`src/rtl/conv_result_writer_if.sv`:
```
// Bus between the 2-D conv write-back controller and its environment.
// Handshake: the environment raises done_conv with conv_result valid in the
// same cycle; the controller acts once per 0->1 transition (no backpressure,
// a held level counts once). On the BRAM side we/wr_ack are one-cycle pulses
// and waddr/wdata are valid whenever we=1, holding their value otherwise.
interface conv_result_writer_if #(
  parameter int RES_W  = 20,
  parameter int ADDR_W = 14
);
  logic                     start;
  logic                     done_conv;
  logic signed [RES_W-1:0]  conv_result;
  logic                     we;
  logic [ADDR_W-1:0]        waddr;
  logic [7:0]               wdata;
  logic                     wr_ack;
  logic                     busy;
  logic                     frame_done;
  logic [15:0]              sat_count;
  logic [1:0]               state_dbg;

  modport master (
    output start, done_conv, conv_result,
    input  we, waddr, wdata, wr_ack, busy, frame_done, sat_count, state_dbg
  );

  modport slave (
    input  start, done_conv, conv_result,
    output we, waddr, wdata, wr_ack, busy, frame_done, sat_count, state_dbg
  );
endinterface

```
`src/rtl/conv_result_writer.sv`:
```
// Write-back controller: clamps each signed conv result to an 8-bit pixel and
// writes it row-major into a IMG_W x IMG_H output BRAM, one write per
// done_conv rising edge, then pulses frame_done after the last pixel.
module conv_result_writer #(
  parameter int IMG_W  = 128,
  parameter int IMG_H  = 128,
  parameter int RES_W  = 20,
  parameter int ADDR_W = 14
) (
  input  logic clk,
  input  logic rst,
  conv_result_writer_if.slave bus
);

  typedef enum logic [1:0] {
    S_IDLE  = 2'd0,
    S_WAIT  = 2'd1,
    S_WRITE = 2'd2,
    S_DONE  = 2'd3
  } state_t;

  localparam logic [ADDR_W-1:0]       IMG_W_A = ADDR_W'(IMG_W);
  localparam logic [ADDR_W-1:0]       COL_MAX = ADDR_W'(IMG_W - 1);
  localparam logic [ADDR_W-1:0]       ROW_MAX = ADDR_W'(IMG_H - 1);
  localparam logic [ADDR_W-1:0]       ONE_A   = ADDR_W'(1);
  localparam logic signed [RES_W-1:0] PIX_MAX = RES_W'(255);

  state_t                   state, state_nxt;
  logic [ADDR_W-1:0]        row, col;
  logic                     done_d;
  logic                     pend;
  logic signed [RES_W-1:0]  res_q;
  logic [ADDR_W-1:0]        waddr_q;
  logic [7:0]               wdata_q;
  logic [15:0]              sat_q;

  logic                     rise;
  logic                     start_frame;
  logic                     issue;
  logic                     advance;
  logic                     set_pend;
  logic                     last_pix;
  logic signed [RES_W-1:0]  res_sel;
  logic [7:0]               pix;
  logic                     sat;

  assign rise     = bus.done_conv & ~done_d;
  assign last_pix = (row == ROW_MAX) && (col == COL_MAX);

  // Pixel clamp on the value that is about to be written: a pending result
  // was already latched, otherwise take the result on the bus this cycle.
  always_comb begin
    res_sel = pend ? res_q : bus.conv_result;
    pix     = res_sel[7:0];
    sat     = 1'b0;
    if (res_sel[RES_W-1]) begin
      pix = 8'd0;
      sat = 1'b1;
    end else if (res_sel > PIX_MAX) begin
      pix = 8'hFF;
      sat = 1'b1;
    end
  end

  // State register.
  always_ff @(posedge clk) begin
    if (rst) state <= S_IDLE;
    else     state <= state_nxt;
  end

  // Next-state and control strobes.
  always_comb begin
    state_nxt   = state;
    start_frame = 1'b0;
    issue       = 1'b0;
    advance     = 1'b0;
    set_pend    = 1'b0;
    case (state)
      S_IDLE: begin
        if (bus.start) begin
          start_frame = 1'b1;
          state_nxt   = S_WAIT;
        end
      end
      S_WAIT: begin
        if (rise || pend) begin
          issue     = 1'b1;
          state_nxt = S_WRITE;
        end
      end
      S_WRITE: begin
        advance = 1'b1;
        if (last_pix) begin
          // Frame is full; any edge arriving now has no pixel slot.
          state_nxt = S_DONE;
        end else begin
          set_pend  = rise;
          state_nxt = S_WAIT;
        end
      end
      S_DONE: begin
        state_nxt = S_IDLE;
      end
      default: state_nxt = S_IDLE;
    endcase
  end

  // Datapath: edge history, pixel counters, pending result, write registers.
  always_ff @(posedge clk) begin
    if (rst) begin
      done_d  <= 1'b0;
      row     <= '0;
      col     <= '0;
      pend    <= 1'b0;
      res_q   <= '0;
      waddr_q <= '0;
      wdata_q <= '0;
      sat_q   <= '0;
    end else begin
      done_d <= bus.done_conv;
      if (start_frame) begin
        row   <= '0;
        col   <= '0;
        pend  <= 1'b0;
        sat_q <= '0;
      end
      if (issue) begin
        res_q   <= res_sel;
        pend    <= 1'b0;
        waddr_q <= row * IMG_W_A + col;
        wdata_q <= pix;
        if (sat && (sat_q != 16'hFFFF)) sat_q <= sat_q + 16'd1;
      end
      if (advance) begin
        if (col == COL_MAX) begin
          col <= '0;
          row <= row + ONE_A;
        end else begin
          col <= col + ONE_A;
        end
      end
      if (set_pend) begin
        res_q <= bus.conv_result;
        pend  <= 1'b1;
      end
    end
  end

  assign bus.we         = (state == S_WRITE);
  assign bus.wr_ack     = (state == S_WRITE);
  assign bus.frame_done = (state == S_DONE);
  assign bus.busy       = (state != S_IDLE);
  assign bus.waddr      = waddr_q;
  assign bus.wdata      = wdata_q;
  assign bus.sat_count  = sat_q;
  assign bus.state_dbg  = state;

endmodule

```
`src/flat_wrapper.sv`:
```
// flat-port wrapper written by rule: the top's interface ports become plain ports
module conv_result_writer_flat 
#(
  parameter int IMG_W  = 128,
  parameter int IMG_H  = 128,
  parameter int RES_W  = 20,
  parameter int ADDR_W = 14
)
  (clk, rst, bus_start, bus_done_conv, bus_conv_result, bus_we, bus_waddr, bus_wdata, bus_wr_ack, bus_busy, bus_frame_done, bus_sat_count, bus_state_dbg);
  conv_result_writer_if #(.RES_W(RES_W), .ADDR_W(ADDR_W)) bus_i ();
  input  logic clk;
  input  logic rst;
  input wire logic [$bits(bus_i.start)-1:0] bus_start;
  input wire logic [$bits(bus_i.done_conv)-1:0] bus_done_conv;
  input wire logic [$bits(bus_i.conv_result)-1:0] bus_conv_result;
  output wire logic [$bits(bus_i.we)-1:0] bus_we;
  output wire logic [$bits(bus_i.waddr)-1:0] bus_waddr;
  output wire logic [$bits(bus_i.wdata)-1:0] bus_wdata;
  output wire logic [$bits(bus_i.wr_ack)-1:0] bus_wr_ack;
  output wire logic [$bits(bus_i.busy)-1:0] bus_busy;
  output wire logic [$bits(bus_i.frame_done)-1:0] bus_frame_done;
  output wire logic [$bits(bus_i.sat_count)-1:0] bus_sat_count;
  output wire logic [$bits(bus_i.state_dbg)-1:0] bus_state_dbg;
  assign bus_i.start = bus_start;
  assign bus_i.done_conv = bus_done_conv;
  assign bus_i.conv_result = bus_conv_result;
  assign bus_we = bus_i.we;
  assign bus_waddr = bus_i.waddr;
  assign bus_wdata = bus_i.wdata;
  assign bus_wr_ack = bus_i.wr_ack;
  assign bus_busy = bus_i.busy;
  assign bus_frame_done = bus_i.frame_done;
  assign bus_sat_count = bus_i.sat_count;
  assign bus_state_dbg = bus_i.state_dbg;
  conv_result_writer #(.IMG_W(IMG_W), .IMG_H(IMG_H), .RES_W(RES_W), .ADDR_W(ADDR_W)) u_core (.clk(clk), .rst(rst), .bus(bus_i));
endmodule
```
`config.mk`:
```
export PLATFORM = asap7
export DESIGN_NAME = conv_result_writer_flat
export DESIGN_NICKNAME = d
export VERILOG_FILES = /design/src/rtl/conv_result_writer_if.sv /design/src/rtl/conv_result_writer.sv /design/src/flat_wrapper.sv
export SDC_FILE = /design/constraint.sdc
export NUM_CORES = 1
export LEC_CHECK = 0
export BUFFER_PORTS_ARGS = -buffer_cell BUFx2_ASAP7_75t_R
export CAP_MARGIN = 20
export CORE_UTILIZATION = 35
export CORNER = TC
export CTS_CLUSTER_DIAMETER = 8
export DETAILED_ROUTE_END_ITERATION = 12
export PLACE_DENSITY = 0.6
export RECOVER_POWER = 25
export SYNTH_ARGS = -nofsm -noshare
export SYNTH_HDL_FRONTEND = slang
export SYNTH_SLANG_ARGS = --single-unit
```
`constraint.sdc`:
```
# times in ps, capacitances in fF
create_clock -name clk -period 900 [get_ports clk]
set_clock_uncertainty 5 [all_clocks]
set_input_delay 90 -clock clk [delete_from_list [all_inputs] [get_ports clk]]
set_output_delay 90 -clock clk [all_outputs]
set_load 5 [all_outputs]
```
## Word level (Yosys, flattened, before mapping)

Cells that the tools add are included.

- Bits in registers: 90
- Bits of input ports: 24
- Output and inout bits: 44
- Logic and storage cells: 63

- $add $sub $neg: 4
- Order comparisons: 1
- Eq/ne operators: 8
- Multiplexer cells: 30
- Bitwise gates (word level): 2
- Reductions and logical operators: 9

Operator list:

| operator | number |
|---|---|
| $mux W14 | 6 |
| $mux W20 | 3 |
| $mux W16 | 3 |
| $add A14 B1 Y14 const B | 2 |
| $eq A14 B7 Y1 const B | 2 |
| $gt A20 B9 Y1 const B | 1 |
| $add A16 B1 Y16 const B | 1 |
| $mux W8 | 2 |
| $ne A16 B16 Y1 const B | 1 |
| $add A14 B14 Y14 | 1 |
| $mux W1 | 12 |
| $pmux W2 S4 | 1 |
| $mux W2 | 3 |
| $reduce_bool A2 Y1 | 3 |
| $eq A2 B2 Y1 const B | 2 |
| $reduce_bool A3 Y1 | 1 |
| $eq A2 B1 Y1 const B | 1 |
| $logic_and A1 B1 Y1 | 2 |
| $logic_not A2 Y1 | 1 |
| $ne A2 B1 Y1 const B | 1 |
| $ne A2 B2 Y1 const B | 1 |
| $reduce_and A2 Y1 | 1 |
| $and A1 B1 Y1 | 1 |
| $logic_or A1 B1 Y1 | 1 |
| $not A1 Y1 | 1 |

## Depth between registers and ports, before layout

- Depth in word-level cells: 7
- Gate-level depth with buffers: 10
- Mapped depth without buffers: 9

## Worst setup path after synthesis

Ideal clock, no wire load.

- Path type: register to register
- Start point: register u_core.row[0]
- End point: register u_core.waddr_q[12] (netlist: u_core.bus.waddr[12])
- Library setup time: 20.2 ps
- Data arrival time: 309.0 ps
- Data required time: 874.8 ps
- Setup slack: 565.7 ps
- Stages on the path, launching flop included: 11
- Path buffers: 1
- Clock period less this slack: 334.3 ps
- Cells stage by stage: DFFHQNx1 -> BUFx3 -> NOR2x1 -> FAx1 -> MAJx2 -> MAJx2 -> FAx1 -> XNOR2x2 -> XNOR2x2 -> NAND2x1 -> OA211x2

- Longest elaborated chain between the ends: 1

RTL lines:

| element | RTL line | text |
|---|---|---|
| start: declaration | conv_result_writer.sv:29 | `logic [ADDR_W-1:0] row, col;` |
| start signal: assignment | conv_result_writer.sv:137 | `row <= row + ONE_A;` |
| $add A14 B14 Y14 | conv_result_writer.sv:130 | `waddr_q <= row * IMG_W_A + col;` |
| end signal: assignment | conv_result_writer.sv:130 |  |
| end: declaration | conv_result_writer.sv:33 | `logic [ADDR_W-1:0] waddr_q;` |

Every way passes these cells.
A chain may end at the register's enable or synchronous reset.

## Worst setup path after layout

- Start point: register u_core.state[1] (netlist: u_core.bus.state_dbg[1])
- End point: output bus_we

- Longest elaborated chain between the ends: 1

RTL lines:

| element | RTL line | text |
|---|---|---|
| start: declaration | conv_result_writer.sv:28 | `state_t state, state_nxt;` |
| start signal: assignment | conv_result_writer.sv:68 | `else state <= state_nxt;` |
| $eq A2 B2 Y1 | conv_result_writer.sv:149 | `assign bus.we = (state == S_WRITE);` |
| end: declaration | flat_wrapper.sv:16 | `output wire logic [$bits(bus_i.we)-1:0] bus_we;` |

Every way passes these cells.

==> run_results.csv <==
group,metric,value,unit
finish,fillCellCount,1082,
timing,worst_hold_slack,30.5,ps
critical_path,crit_chain,"INVx1 -> NAND2x1 -> INVx1 -> BUFx2",
finish,seq_area,26.2,um2
global_routing,grt_pass1_vias,5518,
critical_path,regToRegSetupSlack,486,ps
timing,fin_crit,470,ps
finish,final_nets,697,
synthesis,yosysTopAreaCellShare,0.335,
timing,maxSlewViolCount,71,
synthesis,syn_nets,671,
drt,final_antenna_net_count,0,
clock_tree,cts_num_sinks,90,
clock_tree,cts-resized-gates,0,
floorplan,dieArea,288,um2
floorplan,std_cell_rows,55,
critical_path,critPathSlowestCell,"DFFHQNx1",
drt,wirelength,1.67,mm
critical_path,arrival,375,ps
placement,port_buffers,67,
critical_path,cp.required,805,ps
clock_tree,cts_hold_buf,0,
timing,min_period_over_period,0.522,
power_and_ir_drop,peakVddDrop,951,uV
power_and_ir_drop,power.density,2780,nW/um2
power_and_ir_drop,p_leak,80.6,nW
synthesis,syn-cell-area,78.4,um2
critical_path,cpPeakStageDelay,87,ps
floorplan,coreArea,221,um2
outcome,status,"complete, but fails checks",
finish,utilization,0.381,
synthesis,yosys-top-cells-count,"DFFHQNx1, INVx1, OA211x2",
critical_path,setup.worst_path.class,"reg2out",
clock_tree,cts_tree,"built",
min_path,min_delay_worst_endpoint,"u_core.bus.wdata[3]",
clock_tree,clockRootBuffer,"BUFx4",
finish,area_growth,7.72,%
synthesis,yosys.cell_count.top_type,"DFFHQNx1",
synthesis,synth.avg_cell_area,0.122,um2
finish,drive_above_1_share,0.358,
global_routing,grt_usage,0.0708,
timing,setup_viol,0,
clock_tree,postCtsSetupRepairBufs,0,
synthesis,yosys.cell_types.count,42,
critical_path,cpMostUsedCell,"INVx1",
min_path,hold_class,"in2reg",
clock_tree,cts_max_level,3,
clock_tree,clk_pin_slew,28,ps
min_path,min_from,"rst",
critical_path,endpoint_kind,"output port",
global_routing,grt_max_degree,71,
floorplan,die_x,17.0,um
synthesis,async_flop_share,0,
drt,drtIter0Drc,221,
global_routing,grt.overflow.total,0,
drt,via_per_inst,7.60,
critical_path,rr_endpoint,"u_core.res_q[15]",
power_and_ir_drop,p_sw_frac,0.273,
drt,vias,5957,
finish,num_antenna_cells,0,
power_and_ir_drop,combPwrFrac,0.129,
power_and_ir_drop,p_clk_frac,0.340,
critical_path,rr_startpoint,"u_core.pend",
synthesis,ys_ff_latch,90,
placement,detailed_place_hpwl,1.16,mm
critical_path,crit_buf_inv,3,
timing,max-slew-margin-rel,-0.435,
finish,stdcell_count,784,
synthesis,post-synth-top-area-cell,"DFFHQNx1",
job,max_cap_violations,1,
timing,tns,0,ps
finish,multi_input_area,45.0,um2
placement,globalplace.congestion,0.541,
floorplan,start_util,0.354,
critical_path,critPathMaxFanout,12,
outcome,violations,"max-capacitance violations, max-slew violations",
critical_path,critical-path-top-delay-family,"buffers and inverters",
synthesis,yosys-top-cells-area,"DFFHQNx1, OA211x2, NOR2x1, NAND2x1, OR3x1",
timing,worst_pin_slew,459,ps
synthesis,ys_warn_count,1,
placement,dp_cells,769,
synthesis,syn-instance-count,644,
timing,timing.fmax,2130,MHz
min_path,min_path_cells,2,
critical_path,start_kind,"flop",
power_and_ir_drop,internal-power,170,uW
synthesis,ys.flop_type,"DFFHQNx1",
placement,postPlaceCellArea,82.3,um2
timing,finalHoldViolCount,0,
critical_path,r2r_cells,4,
clock_tree,clockBufferDepth,2,
clock_tree,insertion_delay,67,ps
power_and_ir_drop,seqPwrFrac,0.531,
finish,stdcell_area,84.4,um2
drt,wl_per_cell,2.13,um
synthesis,yosysSeqAreaShare,0.335,
drt,drcViolationCount,0,
power_and_ir_drop,power_switching,63.9,uW
global_routing,grt_pass1_wl,2.67,mm
drt,drt_pass1_iterations,4,
floorplan,dieHeight,17.0,um
floorplan,ioPinCount,68,
timing,rsz0062_at_grt,"no",
clock_tree,cts_made_buffers,9,
[power groups by stage]
stage                     clock network (mW)  logic [mW]  registers (mW)
final                                 0.0797      0.0303           0.124
after global routing                  0.0840      0.0318           0.125
after CTS                             0.0805      0.0303           0.124
after detailed placement                   0      0.0302           0.130
after global placement                     0      0.0298           0.130
after floorplan                            0      0.0254           0.129
[final cells by class]
cell class	instances	share of cell area
tap	110	0.0380
clock buffer	11	0.0185
inverter	63	0.0328
multi-input combinational	437	0.533
sequential	90	0.311
clock inverter	4	0.00673
timing repair buffer	69	0.0599
[layout by cell type (no fill, tap or decap), drive strengths merged]
cell	Yosys	final
AO221	1	1
OR3	38	38
BUF	54	80
OA211	56	56
AO32	1	1
CKINVDC	0	1
AND4	26	26
NAND3	1	1
FA	3	3
OR2	17	17
XOR2	1	1
AOI21	25	25
OAI22	1	1
AO222	1	1
MAJ	3	3
OR4	9	9
NOR3	4	4
AO21	39	39
AO211	1	1
OA222	1	1
XNOR2	8	8
AND5	13	13
INV	63	66
NAND2	44	44
OR5	10	10
AND3	14	14
NOR2	54	54
AND2	30	30
OA21	25	25
AO22	1	1
AOI211	4	4
DFFHQN	90	90
OAI21	6	6
[flip-flops by register name, summed over array words and instances, names as in the netlist]
register and flops:
u_core.bus.sat_count 16, u_core.bus.state_dbg 2, u_core.bus.waddr 14, u_core.bus.wdata 8
u_core.col 14, u_core.done_d 1, u_core.pend 1, u_core.res_q 20
u_core.row 14
[through the flow]
step | total power [mW] | setup slack (ps)
6_report | 0.234 | 430
5_1_grt | 0.240 | 410
4_1_cts | 0.235 | 448
3_5_place_dp | 0.160 | 488
3_3_place_gp | 0.159 | 493
2_1_floorplan | 0.154 | 566
[worst max-delay path by stage]
stage                            start  slack (ps)                        to  cells past startpoint
2_1_floorplan            u_core.row[0]         566      u_core.bus.waddr[12]                     10
3_5_place_dp                       rst         488  u_core.bus.sat_count[12]                      5
3_3_place_gp                       rst         493  u_core.bus.sat_count[12]                      5
4_1_cts        u_core.bus.state_dbg[1]         448                    bus_we                      4
6_report       u_core.bus.state_dbg[1]         430                    bus_we                      4
5_1_grt        u_core.bus.state_dbg[1]         410                    bus_we                      4
[cells by family (layout without fill, tap and decap cells)]
family	Yosys count	count (layout)	share of synthesized area
DFF	90	90	0.335
adders and majority gates	6	6	0.0128
and+or+nand+nor	260	260	0.313
buffers and inverters	117	147	0.0908
xor gates and xnor gates	9	9	0.0184
AOI/OAI and AO/OA	162	162	0.230
[metal layers]
metal	up-vias	track usage	routed length (um)	part of all wire
M7	-	0	0	0
M6	0	0	1	0.00060
M5	4	0.0205	40	0.024
M4	50	0.0142	121	0.073
M3	349	0.142	826	0.50
M2	3257	0.168	677	0.41
M1	2297	-	-	-
Power figures use the tool's default switching activity.
